## config.mk

```make
export PLATFORM = asap7
export DESIGN_NAME = spi_frame_assembler_flat
export DESIGN_NICKNAME = d
export VERILOG_FILES = /design/src/rtl/spi_frame_assembler_pkg.sv /design/src/rtl/spi_frame_assembler_if.sv /design/src/rtl/spi_frame_assembler_fifo.sv /design/src/rtl/spi_frame_assembler.sv /design/src/flat_wrapper.sv
export SDC_FILE = /design/constraint.sdc
export NUM_CORES = 1
export LEC_CHECK = 0
export BUFFER_PORTS_ARGS = -buffer_cell BUFx4_ASAP7_75t_R
export CAP_MARGIN = 20
export CORE_ASPECT_RATIO = 0.75
export CORE_MARGIN = 3
export CORE_UTILIZATION = 60
export CORNER = WC
export CTS_CLUSTER_DIAMETER = 15
export DETAILED_ROUTE_END_ITERATION = 16
export HOLD_SLACK_MARGIN = 2.0
export PLACE_DENSITY = 0.78
export SLEW_MARGIN = 20
export SYNTH_ARGS = -nofsm -noshare
export SYNTH_HDL_FRONTEND = slang
export SYNTH_SLANG_ARGS = --single-unit
```

## constraint.sdc

```tcl
# times in ps, capacitances in fF
create_clock -name clock -period 890 [get_ports clock]
set_input_delay 89 -clock clock [delete_from_list [all_inputs] [get_ports clock]]
set_output_delay 89 -clock clock [all_outputs]
set_load 10 [all_outputs]
```

## src/rtl/spi_frame_assembler_pkg.sv

```systemverilog
// Shared types and helpers for the SPI frame assembler slice.
// Latency: n/a (types and constants only).
// Backpressure: n/a.
//
// frame_entry_t : one buffered byte plus its packet markers.
// SYNC_STAGES   : depth of the CDC synchronisers on Changed and CS.
// level_width() : bit width needed to hold an occupancy of 0..depth.
package spi_frame_pkg;

   localparam int SYNC_STAGES = 2;

   typedef struct packed {
      logic [7:0] data;
      logic       sop;
      logic       eop;
   } frame_entry_t;

   function automatic int level_width(input int depth);
      return $clog2(depth) + 1;
   endfunction

endpackage

```

## src/rtl/spi_frame_assembler_if.sv

```systemverilog
// Avalon-ST byte stream with start/end-of-packet markers.
// Latency: n/a (wiring only).
// Backpressure: ready with readyLatency 0; a beat transfers when valid && ready.
//
// master: drives valid/data/startofpacket/endofpacket, samples ready.
// slave : the reverse.
interface spi_frame_assembler_if;

   logic       valid;
   logic       ready;
   logic [7:0] data;
   logic       startofpacket;
   logic       endofpacket;

   modport master (
      output valid,
      output data,
      output startofpacket,
      output endofpacket,
      input  ready
   );

   modport slave (
      input  valid,
      input  data,
      input  startofpacket,
      input  endofpacket,
      output ready
   );

endinterface

```

## src/rtl/spi_frame_assembler_fifo.sv

```systemverilog
// DEPTH-entry synchronous FIFO of frame_entry_t with a registered show-ahead head.
// Latency: an entry written into an empty FIFO is visible on out_vld one cycle later.
// Backpressure: pop is honoured only while out_vld; a push while full is ignored unless a pop lands the same cycle.
//
// Ports: clock/reset, push/push_dat (write side), pop (read strobe),
//        out_vld/out_dat (registered head), full/empty/level (occupancy).
module spi_frame_fifo
   import spi_frame_pkg::*;
#(
   parameter int DEPTH = 16
) (
   input  logic                          clock,
   input  logic                          reset,
   input  logic                          push,
   input  frame_entry_t                  push_dat,
   input  logic                          pop,
   output logic                          out_vld,
   output frame_entry_t                  out_dat,
   output logic                          full,
   output logic                          empty,
   output logic [level_width(DEPTH)-1:0] level
);

   localparam int AW = $clog2(DEPTH);
   localparam int LW = level_width(DEPTH);

   // One extra pointer bit separates full from empty.
   typedef logic [AW:0] ptr_t;

   ptr_t         wr_ptr;
   ptr_t         rd_ptr;
   ptr_t         rd_ptr_nxt;
   frame_entry_t mem [DEPTH];
   logic         pop_eff;
   logic         wr_en;

   assign level      = wr_ptr - rd_ptr;
   assign full       = (level == LW'(DEPTH));
   assign empty      = (wr_ptr == rd_ptr);
   assign pop_eff    = pop & out_vld;
   // A pop in the same cycle frees the slot the push lands in.
   assign wr_en      = push & (~full | pop_eff);
   assign rd_ptr_nxt = rd_ptr + ptr_t'(pop_eff);

   always_ff @(posedge clock) begin
      if (wr_en) begin
         mem[wr_ptr[AW-1:0]] <= push_dat;
      end
   end

   // The head register is loaded from entries written before this edge only
   // (pre-update wr_ptr), which gives the one-cycle write-to-visible delay and
   // means the head slot is never the one being written.
   always_ff @(posedge clock or negedge reset) begin
      if (!reset) begin
         wr_ptr  <= '0;
         rd_ptr  <= '0;
         out_vld <= 1'b0;
         out_dat <= '0;
      end else begin
         wr_ptr  <= wr_ptr + ptr_t'(wr_en);
         rd_ptr  <= rd_ptr_nxt;
         out_vld <= (wr_ptr != rd_ptr_nxt);
         out_dat <= (wr_ptr != rd_ptr_nxt) ? mem[rd_ptr_nxt[AW-1:0]] : '0;
      end
   end

endmodule

```

## src/rtl/spi_frame_assembler.sv

```systemverilog
// Turns SpiBuffer's free-running byte output into framed Avalon-ST packets in the clock domain.
// Latency: byte staged 3 cycles after Changed rises; last byte shows with eop 4 cycles after CS rises.
// Backpressure: io_Out.ready stalls the FIFO; bytes arriving into a full FIFO are dropped and flagged.
//
// Ports: clock/reset (async active-low); io_InputBuffer/io_BufferChanged/io_ChipSelect from the
//        SPI receiver (asynchronous); io_Out Avalon-ST source; io_Overflow/io_FrameTooLong sticky
//        flags cleared by io_ClearFlags; io_Level FIFO occupancy.
module spi_frame_assembler
   import spi_frame_pkg::*;
#(
   parameter int DEPTH     = 16,
   parameter int MAX_FRAME = 64
) (
   input  logic                          clock,
   input  logic                          reset,
   input  logic [7:0]                    io_InputBuffer,
   input  logic                          io_BufferChanged,
   input  logic                          io_ChipSelect,
   spi_frame_assembler_if.master         io_Out,
   output logic                          io_Overflow,
   output logic                          io_FrameTooLong,
   input  logic                          io_ClearFlags,
   output logic [level_width(DEPTH)-1:0] io_Level
);

   localparam int CNT_W = $clog2(MAX_FRAME + 1);

   logic [SYNC_STAGES-1:0] chg_sync;
   logic [SYNC_STAGES-1:0] cs_sync;
   logic                   chg_prev;
   logic                   cs_prev;
   logic                   byte_evt;
   logic                   end_evt;
   logic                   end_now;

   logic                   stg_vld;
   logic                   stg_sop;
   logic [7:0]             stg_dat;
   logic [CNT_W-1:0]       frame_cnt;
   logic                   pend_end;
   logic                   room;

   logic                   fifo_push;
   frame_entry_t           fifo_push_dat;
   logic                   fifo_drop;
   logic                   fifo_vld;
   frame_entry_t           fifo_out;
   logic                   fifo_full;
   logic                   fifo_empty;

   // ---------------- synchronisers and edge detect ----------------
   always_ff @(posedge clock or negedge reset) begin
      if (!reset) begin
         chg_sync <= '0;
         cs_sync  <= '0;
         chg_prev <= 1'b0;
         cs_prev  <= 1'b0;
      end else begin
         chg_sync <= {chg_sync[SYNC_STAGES-2:0], io_BufferChanged};
         cs_sync  <= {cs_sync[SYNC_STAGES-2:0], io_ChipSelect};
         chg_prev <= chg_sync[SYNC_STAGES-1];
         cs_prev  <= cs_sync[SYNC_STAGES-1];
      end
   end

   assign byte_evt = chg_sync[SYNC_STAGES-1] & ~chg_prev;
   assign end_evt  = cs_sync[SYNC_STAGES-1] & ~cs_prev;
   // A byte always wins the cycle; a coincident end waits one cycle in pend_end.
   assign end_now  = ~byte_evt & (pend_end | end_evt);
   assign room     = (frame_cnt < CNT_W'(MAX_FRAME));

   // ---------------- FIFO write decision ----------------
   always_comb begin
      fifo_push     = 1'b0;
      fifo_push_dat = '{data: stg_dat, sop: stg_sop, eop: end_now};
      if (byte_evt) begin
         fifo_push = stg_vld & room;
      end else if (end_now) begin
         fifo_push = stg_vld;
      end
   end

   // Staging carries on as if every push landed; only the flag records the loss.
   assign fifo_drop = fifo_push & fifo_full & ~(fifo_vld & io_Out.ready);

   // ---------------- staging register and frame counter ----------------
   // The input byte is sampled straight from the async bus: by the time the
   // synchronised strobe arrives it has been stable for many SCK periods.
   always_ff @(posedge clock or negedge reset) begin
      if (!reset) begin
         stg_vld   <= 1'b0;
         stg_sop   <= 1'b0;
         stg_dat   <= '0;
         frame_cnt <= '0;
         pend_end  <= 1'b0;
      end else if (byte_evt) begin
         if (room) begin
            stg_vld   <= 1'b1;
            stg_dat   <= io_InputBuffer;
            stg_sop   <= (frame_cnt == '0);
            frame_cnt <= frame_cnt + 1'b1;
         end
         pend_end <= pend_end | end_evt;
      end else if (end_now) begin
         stg_vld   <= 1'b0;
         frame_cnt <= '0;
         pend_end  <= 1'b0;
      end
   end

   // ---------------- sticky flags (set beats clear) ----------------
   always_ff @(posedge clock or negedge reset) begin
      if (!reset) begin
         io_Overflow     <= 1'b0;
         io_FrameTooLong <= 1'b0;
      end else begin
         if (fifo_drop) begin
            io_Overflow <= 1'b1;
         end else if (io_ClearFlags) begin
            io_Overflow <= 1'b0;
         end
         if (byte_evt && !room) begin
            io_FrameTooLong <= 1'b1;
         end else if (io_ClearFlags) begin
            io_FrameTooLong <= 1'b0;
         end
      end
   end

   // ---------------- output FIFO ----------------
   spi_frame_fifo #(
      .DEPTH (DEPTH)
   ) u_fifo (
      .clock    (clock),
      .reset    (reset),
      .push     (fifo_push),
      .push_dat (fifo_push_dat),
      .pop      (io_Out.ready),
      .out_vld  (fifo_vld),
      .out_dat  (fifo_out),
      .full     (fifo_full),
      .empty    (fifo_empty),
      .level    (io_Level)
   );

   // The registered head never claims valid over an empty store.
   assign io_Out.valid         = fifo_vld & ~fifo_empty;
   assign io_Out.data          = fifo_out.data;
   assign io_Out.startofpacket = fifo_out.sop;
   assign io_Out.endofpacket   = fifo_out.eop;

endmodule

```

## src/flat_wrapper.sv

```systemverilog
// flat-port wrapper written by rule: the top's interface ports become plain ports
module spi_frame_assembler_flat import spi_frame_pkg::*;
#(
   parameter int DEPTH     = 16,
   parameter int MAX_FRAME = 64
)
  (clock, reset, io_InputBuffer, io_BufferChanged, io_ChipSelect, io_Overflow, io_FrameTooLong, io_ClearFlags, io_Level, io_Out_valid, io_Out_data, io_Out_startofpacket, io_Out_endofpacket, io_Out_ready);
  spi_frame_assembler_if io_Out_i ();
  input  logic clock;
  input  logic reset;
  input  logic [7:0] io_InputBuffer;
  input  logic io_BufferChanged;
  input  logic io_ChipSelect;
  output logic io_Overflow;
  output logic io_FrameTooLong;
  input  logic io_ClearFlags;
  output logic [level_width(DEPTH)-1:0] io_Level;
  output wire logic [$bits(io_Out_i.valid)-1:0] io_Out_valid;
  output wire logic [$bits(io_Out_i.data)-1:0] io_Out_data;
  output wire logic [$bits(io_Out_i.startofpacket)-1:0] io_Out_startofpacket;
  output wire logic [$bits(io_Out_i.endofpacket)-1:0] io_Out_endofpacket;
  input wire logic [$bits(io_Out_i.ready)-1:0] io_Out_ready;
  assign io_Out_valid = io_Out_i.valid;
  assign io_Out_data = io_Out_i.data;
  assign io_Out_startofpacket = io_Out_i.startofpacket;
  assign io_Out_endofpacket = io_Out_i.endofpacket;
  assign io_Out_i.ready = io_Out_ready;
  spi_frame_assembler #(.DEPTH(DEPTH), .MAX_FRAME(MAX_FRAME)) u_core (.clock(clock), .reset(reset), .io_InputBuffer(io_InputBuffer), .io_BufferChanged(io_BufferChanged), .io_ChipSelect(io_ChipSelect), .io_Out(io_Out_i), .io_Overflow(io_Overflow), .io_FrameTooLong(io_FrameTooLong), .io_ClearFlags(io_ClearFlags), .io_Level(io_Level));
endmodule
```

==> results of run 1 <==
-- worst register-to-register path: cells and delay by family, from the launching register on --
kind            cells  stage delay, ps
flops               1             128
simple gates        2             190
compound gates      4             159
buf+inv             2             174
fa+ha+maj           1              75
-- per-layer routing --
metal / track usage [%] / vias up
M1: - / 3981
M6: 0 / 0
M4: 2.21 / 81
M7: 0 / -
M2: 20.9 / 6217
M5: 1.27 / 4
M3: 15.9 / 892
-- state kept, by name, indices dropped and copies added (netlist names), 2 cells and up --
name / count
u_core.u_fifo.mem: 160
u_core.u_fifo.out_dat: 10
u_core.stg_dat: 8
u_core.frame_cnt: 7
u_core.u_fifo.rd_ptr: 5
u_core.u_fifo.wr_ptr: 5
u_core.chg_sync: 2
u_core.cs_sync: 2
-- cell families after synthesis --
group | Yosys count
adders and majority gates | 1
DFF | 207
and+or+nand+nor | 248
buffers and inverters | 161
xor gates and xnor gates | 17
AOI/OAI and AO/OA | 450
other | 1
-- layout make-up --
type	instances	share of cell area (%)
Multi-Input combinational cell	716	48.9
Sequential cell	207	38.7
Timing Repair Buffer	84	4.61
Clock buffer	44	3.74
Tap cell	102	1.78
Tie cell	47	1.23
Inverter	40	1.11
-- power by group --
| group | switching (W) | internal (W) |
|---|---|---|
| clock | 0.0000757 | 0.0000998 |
| sequential | 0.0000668 | 0.000381 |
| combinational | 0.000374 | 0.000294 |
-- per-stage QoR --
stage | cells | worst slack, ps
finish | 1240 | 149
global route | 1240 | 124
CTS | 1237 | 162
detailed placement | 1179 | 169
global placement | 1179 | 178
floorplan | 1131 | 147
-- layout by cell type, fill, tap and decap left out, drive strengths merged --
cell type	synthesis	layout
OR2	5	5
OA222	1	1
AND4	32	32
BUF	121	128
AND3	78	78
AO32	3	3
OA33	13	13
OA211	21	21
NOR3	1	1
OR3	34	34
NAND2	20	20
XNOR2	15	15
OR5	8	8
OR4	25	25
AO31	1	1
AO222	1	1
AOI21	144	144
AO211	1	1
AOI22	2	2
TIEHI	1	47
DFFHQN	160	160
OA21	153	153
AND2	7	7
NOR2	38	38
XOR2	2	2
DFFASRHQN	47	47
AO221	2	2
AO21	15	15
INV	40	40
FA	1	1
OAI21	22	22
AOI211	70	70
OAI22	1	1
-- worst paths after layout --
path	startpoint	endpoint	slack, ps	cells past startpoint
worst max register to register	u_core.u_fifo.rd_ptr[1]	u_core.u_fifo.mem[1][9]	149	9
min in group asynchronous	reset	u_core.cs_sync[1]	26	3
worst min register to register	u_core.cs_sync[0]	u_core.cs_sync[1]	68	1
worst max-delay path	u_core.u_fifo.rd_ptr[1]	u_core.u_fifo.mem[1][9]	149	9
max in group asynchronous	reset	u_core.stg_dat[5]	804	3
worst min-delay path	io_ChipSelect	u_core.cs_sync[0]	13	3
==> results.md, run 1 <==
Run status:
- The run finished with clean final reports.

CTS:
- The clock network latency to the later pin of the worst-skew pair is 143 ps.
- The number of levels in the clock H-tree is 1.
- The total CTS buffers is 24.
- The clock-pin slew on the worst setup and hold paths is 25 ps.
- The buffer count from post-CTS setup fixing is 0.
- Hold repair after CTS inserted 14 buffers.
- The count of instances resized after the clock tree is built is 0.
- TritonCTS built the clock tree.
- The sink count of the clock tree is 207.
- The cell sitting at the root of the clock tree is a BUFx4_ASAP7_75t_R.
- The clock passes through at most 3 buffers.

Finish:
- The layout-stage area growth over the synthesis result is 5.82%.
- The sequential cells in the finished layout cover a total of 64.5 um^2.
- The diode insertion count for antenna repair is 0.
- The multi-input combinational cell area is 81.5 um^2.
- The fraction of final layout cells with drive strength greater than 1 is 32.4%.
- The final layout net count is 1,135.
- Once layout is complete, the utilization of the core stands at 64.8%.
- After routing the design area is 167 um^2.
- The filler cell count is 1,260.

Drt:
- The iteration count of the initial detailed-routing pass is 4.
- For this block, the initial DRC count from the detailed router was 290.
- The final route contains 11.2k vias.
- The total length of routed M4 wires is 506 um.
- The length of routed M3 wiring is 1.68 mm.
- In this run the remaining antenna-violating nets after routing total 0.
- Wires add up to 3.57 mm.
- Dividing the detail-routed via count by the number of cells gives 9.01.
- For this block, wires on M2 add up to 1.30 mm.
- The DRC violations left is 0.
- The per-cell routed wire length is 2.88 um.

Timing:
- Measured against its own limit, the worst slew margin works out to 20.8%.
- The measured slew at the worst slew-check pin is 253 ps.
- The worst hold margin is 12.6 ps.
- The setup violation total in the final timing report is 0.
- The final setup skew is 13.4 ps.
- Setup repair after global routing left no endpoint under its margin.
- The max-slew violation total from the final report came to 0.
- Timing would allow up to 1.35 GHz.
- In the finished design, the share of the clock period the worst path needs comes to 83.3%.
- The setup total negative slack is 0 ps.
- The final-report hold violation count is 0.
- Counting I/O delays and the setup requirement, the final critical path takes 741 ps.

Yosys:
- The share of synthesized cell area in full adder, half adder and majority cells is 0.130%.
- The count of different cell masters after synthesis is 41.
- For this run, the register share of the synthesized area comes to 40.9%.
- After synthesis, the largest area contributor takes up 29.6% of total cell area.
- After technology mapping, the gate count stands at 1,085.
- In the post-synthesis netlist, the cell with the most instances is DFFHQNx1_ASAP7_75t_R.
- After synthesis, the largest family of logic cells by area is compound AO/OA/AOI/OAI gates.
- The register bit total from synthesis is 207.
- The synthesized-area fraction occupied by ao, oa, aoi and oai cells is 34.8%.
- The cell area that synthesis handed to floorplanning was 158 um^2.
- The most frequently used flop master after synthesis is DFFHQNx1_ASAP7_75t_R.
- Summing the areas of all and, or, nand and nor instances in the mapped netlist gives 15.1% of the synthesized area.
- The synthesized area per cell is 0.145 um^2.
- The count of synthesis-stage warnings from yosys is 1.
- The proportion of synthesized flip-flops having asynchronous set or reset is 22.7%.
- The largest total area in the synthesized netlist belongs to DFFHQNx1_ASAP7_75t_R.
- By count the netlist is led by DFFHQNx1_ASAP7_75t_R (160), OA21x2_ASAP7_75t_R (153), AOI21x1_ASAP7_75t_R (144).
- Sorting the synthesized cells by area gives the leading types as DFFHQNx1_ASAP7_75t_R (30%), DFFASRHQNx1_ASAP7_75t_R (11%), AOI21x1_ASAP7_75t_R (11%), OA21x2_ASAP7_75t_R (9.9%), AOI211x1_ASAP7_75t_R (7.8%).
- Summing the areas of all xor and xnor instances in the mapped netlist gives 1.74% of the synthesized area.

Pwr:
- The cell leakage power is 1780 nW.
- The design draws 0.00129 W.
- The total power divided by cell area is 7760 nW/um^2.
- Across the VDD grid, the largest voltage drop is 0.00456 V.

Setup path:
- Broken down by cell family, the worst path's largest delay share belongs to simple AND/OR/NAND/NOR gates.
- Along the worst path, the maximum fanout reaches 22.
- The kind of end point of the critical path is a register.
- STA classifies the critical path startpoint as a register.
- Traced cell by cell, the critical path runs through INVx1 -> FAx1 -> AND2x2 -> AO221x1 -> AOI22x1 -> AND4x1 -> BUFx2 -> OA21x2 -> AOI21x1.
- The critical path class is register to register.
- The cell with the largest stage delay on the worst path is AND4x1_ASAP7_75t_R.
- Data arrives at the worst endpoint at 865 ps.
- The worst path buffer plus inverter count is 2.
- At the worst endpoint, the required time is 1014 ps.
- The biggest cell delay along the critical path is 134 ps.

Floorplan:
- The die area is 495 um^2.
- In this run the horizontal extent of the chip is 24.7 um.
- The initial utilization of the core area, before any placement, comes to 61.3%.
- Pin placement for this block handled 32 I/O pins.
- The count of standard-cell rows is 51.
- Measured along the y axis, the die boundary spans 20.0 um.
- The core area is 257 um^2.

Place:
- Detailed placement ended at an HPWL of 2.32 mm.
- The routability congestion estimate is 0.572.
- The quantity of I/O buffers inserted on ports is 31.
- Summing all placed instances gives a cell area of 159 um^2.

Job:
- The max capacitance violation total is 0.

Global routing:
- Global routing used 8.30% of the available tracks.
- The number of global-route vias before repair came to 9,494.
- After global routing the overflow that remains totals 0.
- The largest net degree at the start of global routing is 71.
- The wire length of the first global-routing pass is 5.40 mm.

Hold path:
- The tightest min-delay check is of the input port to register type.
No activity file was read; power rests on OpenSTA's default activity.
==> run 2: changes to the inputs <==
--- a/config.mk
+++ b/config.mk
@@ -9,7 +9,7 @@
 export CAP_MARGIN = 20
 export CORE_ASPECT_RATIO = 0.75
 export CORE_MARGIN = 3
-export CORE_UTILIZATION = 60
+export CORE_UTILIZATION = 57
 export CORNER = WC
 export CTS_CLUSTER_DIAMETER = 15
 export DETAILED_ROUTE_END_ITERATION = 16
==> constraint.sdc (replaced) <==
# times in ps, capacitances in fF
create_clock -name clock -period 629 [get_ports clock]
set_input_delay 62.9 -clock clock [delete_from_list [all_inputs] [get_ports clock]]
set_output_delay 62.9 -clock clock [all_outputs]
set_load 10 [all_outputs]
==> results.md, run 2 (same netlist as run 1, synthesis figures left out) <==
Hold path:
- The path class of the lowest-slack min-delay path is input port to register.

Global routing:
- The total track usage is 8.10% (-0.20 points).
- The M2 layer usage reported by global route came to 21.4% (+0.51 points).
- The largest net degree at the start of global routing is 48 (-32%).
- The M4 routing resource usage after global routing came to 2.04% (-0.17 points).
- M2 is the most crowded layer.
- The wire length of the first global-routing pass was 5.44 mm (+0.74%).
- The global routing usage on M3 was 14.8% (-1.1 points).
- The number of global-route vias before repair is 9,620 (+1.3%).
- The total overflow reported by the global router is 0 (unchanged).

Setup path:
- The largest fanout on the critical path is 25 (+14%).
- The worst register-to-register path ends at u_core.u_fifo.out_dat[7].
- The end of the critical path is io_Out_valid.
- The worst-case register-to-register setup slack is 18 ps (-131 ps).
- STA classifies the critical path startpoint as a register.
- The signal arrival time at the worst endpoint was 558 ps (-307 ps).
- Traced cell by cell, the critical path runs through BUFx2 -> XNOR2x2 -> AND2x2 -> AND4x1 -> NOR2x1 -> BUFx4.
- The length in cells of the worst reg-to-reg path was 7 (-2).
- The kind of end point of the critical path is an output port.
- The launching element of the worst setup path is u_core.u_fifo.rd_ptr[0].
- The biggest cell delay along the critical path is 105 ps (-29 ps).
- The data required time at the worst endpoint was 566 ps (-448 ps).
- The worst setup path is of the register to output port kind.
- The worst flop-to-flop path startpoint is u_core.u_fifo.rd_ptr[0].
- The slowest stage of the critical path belongs to the cell DFFASRHQNx1_ASAP7_75t_R.

CTS:
- The worst-case clock buffer depth is 3 (unchanged).
- The buffer count from post-CTS setup fixing is 0 (unchanged).
- Clock tree synthesis selected as its root buffer the cell BUFx4_ASAP7_75t_R.
- The number of levels in the clock H-tree is 1 (unchanged).
- The clock network latency to the later pin of the worst-skew pair is 144 ps (about the same).
- The sink count of the clock tree is 207 (unchanged).
- The clock-pin slew on the worst setup and hold paths was 25 ps (about the same).
- TritonCTS built the clock tree.
- The total CTS buffers came to 24 (unchanged).

Place:
- The placed cell count is 1,197 (+1.5%).
- The routability congestion estimate was 0.593 (+3.6%).
- The quantity of I/O buffers inserted on ports is 31 (unchanged).
- The minimum setup slack after placement is 13.9 ps (-155 ps).
- The final HPWL from detailed placement is 2.46 mm (+6.0%).

Drt:
- The detailed router's first-iteration violation count is 360 (+24%).
- The DRC violations left is 0 (unchanged).
- The average vias per placed instance is 8.88 (-1.5%).
- The total vias in the final route came to 11.3k (+1.4%).
- The final antenna-violating net count was 0 (unchanged).
- The per-cell routed wire length is 2.84 um (-1.4%).
- The routed wire length is 3.63 mm (+1.5%).
- The iteration count of the initial detailed-routing pass is 4 (unchanged).

Finish:
- The final layout net count was 1,169 (+3.0%).
- The area growth from synthesis to layout is 8.16%.
- The diode insertion count for antenna repair came to 0 (unchanged).
- The filler cell count came to 1,277 (+1.3%).
- The flip-flop count of the largest register, all copies and words added is 160 (unchanged).
- The fraction of final layout cells with drive strength greater than 1 is 34.4% (+2.0 points).
- The most common cell after layout, fill and taps aside is DFFHQNx1_ASAP7_75t_R.
- The non-filler instance count after layout is 1,276 (+2.9%).
- The library cells used most frequently in the layout, excluding fill and tap cells, are DFFHQNx1_ASAP7_75t_R (160), OA21x2_ASAP7_75t_R (153), AOI21x1_ASAP7_75t_R (144).

Timing:
- Setup repair after global routing could not meet its margin everywhere.
- The final setup skew came to 11.9 ps (-1.51 ps).
- The worst-case setup margin in the final layout is 7.69 ps (-141 ps).
- The worst path uses 98.8% of the clock period.
- The measured slew at the worst slew-check pin came to 241 ps (-12.9 ps).
- The worst max-slew margin expressed relative to the limit is 24.8% (+4.0 points).
- The setup violation total in the final timing report is 0 (unchanged).
- Based on the critical path, the design can be clocked at up to 1.61 GHz.
- The max-slew violation total from the final report is 0 (unchanged).
- The final-report hold violation count came to 0 (unchanged).
- The shortest clock period the worst path allows after layout is 621 ps.

Pwr:
- The total power divided by cell area is 10,800 nW/um^2 (+40%).
- The largest voltage drop on the vdd net came to 0.00556 V (+22%).
- The cell leakage power is 1870 nW (+4.7%).

Floorplan:
- The x dimension of the die is 25.2 um (+2.0%).
- The chip height is 20.4 um (+1.8%).
- The initial core utilization is 58.6% (-2.7 points).
- The number of top-level pins is 32 (unchanged).
- The core area is 269 um^2 (+4.6%).
- The count of standard-cell rows is 52 (+2.0%).
- The die area is 514 um^2 (+3.8%).

Run status:
- The run finished with clean final reports.

Job:
- The max capacitance violation total came to 0 (unchanged).
==> run 2: changes by cell type in the layout (fill, tap and decap cells not counted), sizes merged <==
cell,change
NOR2,+6
BUF,+28
==> run 2: how the worst min path moves through the flow <==
stage	cells past startpoint	endpoint	start	slack [ps]
finish	4	u_core.stg_dat[7]	io_InputBuffer[7]	13
global route	4	u_core.stg_dat[4]	io_InputBuffer[4]	6
CTS	4	u_core.chg_sync[0]	io_BufferChanged	6
detailed placement	1	u_core.chg_sync[1]	u_core.chg_sync[0]	68
global placement	1	u_core.chg_sync[1]	u_core.chg_sync[0]	68
floorplan	0	u_core.chg_prev	reset	35
==> run 2: cell type report <==
type                       instances  area [um^2]  share of cell area [%]
clock buffer                      44         6.47                    3.80
inverter                          40         1.88                    1.10
multi-input combinational        722         82.3                    48.3
sequential                       207         64.5                    37.8
tap                              104         3.03                    1.78
tie                               47         2.06                    1.21
timing repair buffer             112         10.2                    6.00
==> run 2: layer usage <==
layer	vias to the layer above	wire (um)	part of all wire [%]
M5	0	82	2.3
M4	86	541	15
M2	6308	1380	38
M1	4055	-	-
M6	0	0	0
M7	-	0	0
M3	879	1630	45
==> run 2: repair_timing <==
action	4_1_cts	5_1_grt
endpoints found under the setup margin	0	97
hold buffers	28	1
endpoints found under the hold margin	59	1
==> run 2: critical path: cells and delay by family, from the launching register on <==
kind | cells | cell delay (ps)
XOR/XNOR | 1 | 62
buffers and inverters | 2 | 141
flip-flops | 1 | 105
AND/OR/NAND/NOR | 3 | 98
==> run 2: metrics by stage <==
stage / setup TNS, ps / hold WS [ps] / util (%) / power (W) / instance area, um^2
floorplan: -9885 / 34.7 / - / 0.00144 / 160
global placement: 0 / 68.1 / 59.8 / 0.00157 / 161
detailed placement: 0 / 67.6 / 59.8 / 0.00158 / 161
CTS: 0 / 6.27 / 63.0 / 0.00183 / 169
global route: -3.28 / 5.65 / 63.3 / 0.00190 / 170
finish: 0 / 13.4 / 63.3 / 0.00185 / 170
==> run 2: power by group <==
| group | total, W | switching [W] | internal, W |
|---|---|---|---|
| registers | 0.000636 | 0.0000957 | 0.000540 |
| logic | 0.000953 | 0.000529 | 0.000423 |
| clock network | 0.000258 | 0.000108 | 0.000150 |
==> run 3: changes to the inputs <==
--- a/config.mk
+++ b/config.mk
@@ -8,7 +8,7 @@
 export BUFFER_PORTS_ARGS = -buffer_cell BUFx4_ASAP7_75t_R
 export CAP_MARGIN = 20
 export CORE_ASPECT_RATIO = 0.75
-export CORE_MARGIN = 3
+export CORE_MARGIN = 1
 export CORE_UTILIZATION = 57
 export CORNER = WC
 export CTS_CLUSTER_DIAMETER = 15
==> results.md, run 3 (same netlist as run 1, synthesis figures left out) <==
Timing:
- The worst max-slew margin expressed relative to the limit came to 24.3% (-0.54 points).
- The highest attainable clock frequency came to 1.63 GHz (+1.1%).
- The setup violation total in the final timing report is 0 (unchanged).
- The final period utilization is 97.7% (-1.1 points).
- Setup repair after global routing left no endpoint under its margin.
- The final-report hold violation count is 0 (unchanged).
- The worst hold margin is 7.63 ps (-5.73 ps).
- The shortest clock period the worst path allows after layout is 615 ps (-6.79 ps).
- The max-slew violation total from the final report came to 0 (unchanged).
- The final setup skew was 10.9 ps (-1.03 ps).
- The measured slew at the worst slew-check pin is 242 ps (+1.72 ps).
- The setup total negative slack is 0 ps (unchanged).

Finish:
- The flip-flop count of the largest register, all copies and words added is 160 (unchanged).
- The diode insertion count for antenna repair is 0 (unchanged).
- The layout-stage area growth over the synthesis result is 7.77%.
- Leaving out fill and tap cells, the most frequent cell in the layout is DFFHQNx1_ASAP7_75t_R.
- The final core area utilization is 61.9% (-1.4 points).
- The fraction of final layout cells with drive strength greater than 1 is 34.5% (+0.11 points).
- The design area came to 170 um^2 (-0.36%).
- The final layout net count is 1,168 (-0.086%).
- The library cells used most frequently in the layout, excluding fill and tap cells, are DFFHQNx1_ASAP7_75t_R (160), OA21x2_ASAP7_75t_R (153), AOI21x1_ASAP7_75t_R (144).

Setup path:
- The data required time at the worst endpoint is 756 ps (+190 ps).
- The most critical setup path has its endpoint at u_core.u_fifo.out_dat[6].
- The largest fanout on the critical path was 40 (+60%).
- The signal arrival time at the worst endpoint came to 742 ps (+183 ps).
- In this run the critical register-to-register path is captured at u_core.u_fifo.out_dat[6].
- The critical path class is register to register.
- The worst register-to-register path begins at u_core.u_fifo.rd_ptr[0].
- The critical path startpoint category is a register.
- The critical path starts at u_core.u_fifo.rd_ptr[0].
- The length in cells of the worst reg-to-reg path came to 7 (unchanged).
- STA classifies the critical path endpoint as a register.
- The worst-case register-to-register setup slack is 14 ps (-3 ps).

Global routing:
- The total overflow reported by the global router came to 0 (unchanged).
- The number of global-route vias before repair is 9,642 (+0.23%).
- The total track usage is 12.1% (+4.0 points).
- The M2 layer usage reported by global route was 32.4% (+11 points).
- The M4 routing resource usage after global routing was 2.65% (+0.61 points).
- The largest net degree at the start of global routing is 48 (unchanged).
- The wire length of the first global-routing pass was 5.41 mm (-0.59%).
- The most used routing layer is M2.
- The global routing usage on M3 was 22.7% (+7.9 points).

CTS:
- The clock-pin slew on the worst setup and hold paths came to 23 ps (about the same).
- The root buffer cell chosen for the clock tree is BUFx4_ASAP7_75t_R.
- The clock network latency to the later pin of the worst-skew pair came to 141 ps (-3 ps).
- The worst-case clock buffer depth is 3 (unchanged).
- The total CTS buffers is 24 (unchanged).
- The sink count of the clock tree came to 207 (unchanged).
- The TritonCTS clock tree is built.
- The number of levels in the clock H-tree is 1 (unchanged).

Drt:
- The routed wire length is 3.54 mm (-2.5%).
- The total vias in the final route is 11.3k (-0.67%).
- The average vias per placed instance is 8.81 (-0.75%).
- The DRC violations left is 0 (unchanged).
- The per-cell routed wire length was 2.77 um (-2.5%).
- The final antenna-violating net count is 0 (unchanged).
- The iteration count of the initial detailed-routing pass is 4 (unchanged).
- The detailed router's first-iteration violation count is 396 (+10%).

Pwr:
- The total power consumption of the routed design was 0.00182 W (-1.4%).
- The total power divided by cell area was 10,700 nW/um^2 (-1.0%).
- The largest voltage drop on the vdd net is 0.00577 V (+3.7%).
- The cell leakage power is 1850 nW (-0.87%).

Floorplan:
- The number of top-level pins is 32 (unchanged).
- The core area is 274 um^2 (+1.9%).
- The initial core utilization is 57.5% (-1.1 points).
- The die area is 348 um^2 (-32%).
- The x dimension of the die is 21.2 um (-16%).
- The chip height is 16.4 um (-20%).
- The count of standard-cell rows came to 53 (+1.9%).

Place:
- The placed standard-cell area was 161 um^2 (+0.18%).
- The final HPWL from detailed placement is 2.39 mm (-3.1%).
- The routability congestion estimate is 0.589 (-0.59%).
- The quantity of I/O buffers inserted on ports is 31 (unchanged).

Hold path:
- The path class of the lowest-slack min-delay path is input port to async pin.

Run status:
- The flow ran to the end, and the final reports show no timing, DRC or antenna violations.

Job:
- The max capacitance violation total is 0 (unchanged).
==> run 3: cell count changes in the layout (fill, tap and decap cells not counted), moves of 2 or more <==
cell | previous run | this run
BUFx4_ASAP7_75t_R | 37 | 34
BUFx3_ASAP7_75t_R | 6 | 4
NOR2x2_ASAP7_75t_R | 20 | 16
BUFx2_ASAP7_75t_R | 72 | 77
BUFx8_ASAP7_75t_R | 21 | 25
BUFx24_ASAP7_75t_R | 2 | 0
NOR2x1_ASAP7_75t_R | 24 | 22
BUFx4f_ASAP7_75t_R | 3 | 6
==> run 3: worst min-delay path by stage <==
| stage | start | to | slack [ps] | cells past startpoint |
|---|---|---|---|---|
| finish | reset | u_core.cs_prev | 8 | 4 |
| detailed placement | u_core.cs_sync[0] | u_core.cs_sync[1] | 68 | 1 |
| floorplan | reset | u_core.chg_prev | 35 | 0 |
| global placement | u_core.chg_sync[0] | u_core.chg_sync[1] | 68 | 1 |
| CTS | reset | u_core.frame_cnt[2] | 7 | 4 |
| global route | io_ChipSelect | u_core.cs_sync[0] | 4 | 4 |
==> run 3: metrics by stage <==
stage,setup slack (ps),cells
floorplan,-73.4,1131
global placement,21.8,1199
detailed placement,13.4,1202
CTS,2.14,1273
global route,2.99,1277
finish,14.5,1277
==> run 3: metal layers <==
metal  wire length (um)  vias up
M5                   64        2
M4                  505       75
M6                    0        0
M1                    -     4047
M3                 1640      855
M7                    0        -
M2                 1330     6273
==> run 3: cell type report <==
type / instances / area, um^2
well taps: 106 / 3.09
repair buffers: 117 / 10.8
multi-input cells: 716 / 81.6
inverters: 40 / 1.87
tie cells: 47 / 2.06
clock buffers: 44 / 5.96
fillers: 1350 / 104
flip-flops and latches: 207 / 64.5
==> run 3: timing repair <==
action	in CTS	in global routing
hold buffers	27	0
hold endpoints to repair	59	0
endpoints found under the setup margin	0	126
setup buffers	0	4
==> run 3: power by group <==
part           switching (W)  internal (W)  total, W
Clock               0.000105      0.000134  0.000239
Sequential         0.0000928      0.000540  0.000633
Combinational       0.000525      0.000423  0.000949
==> run 3: critical path, stage by stage, from the launching register on <==
cell and delay [ps]:
DFFASRHQNx1_ASAP7_75t_R 98, BUFx2_ASAP7_75t_R 87, OR3x1_ASAP7_75t_R 64, BUFx2_ASAP7_75t_R 122, AND3x1_ASAP7_75t_R 75, AOI211x1_ASAP7_75t_R 24
OA33x2_ASAP7_75t_R 76, AND3x1_ASAP7_75t_R 29
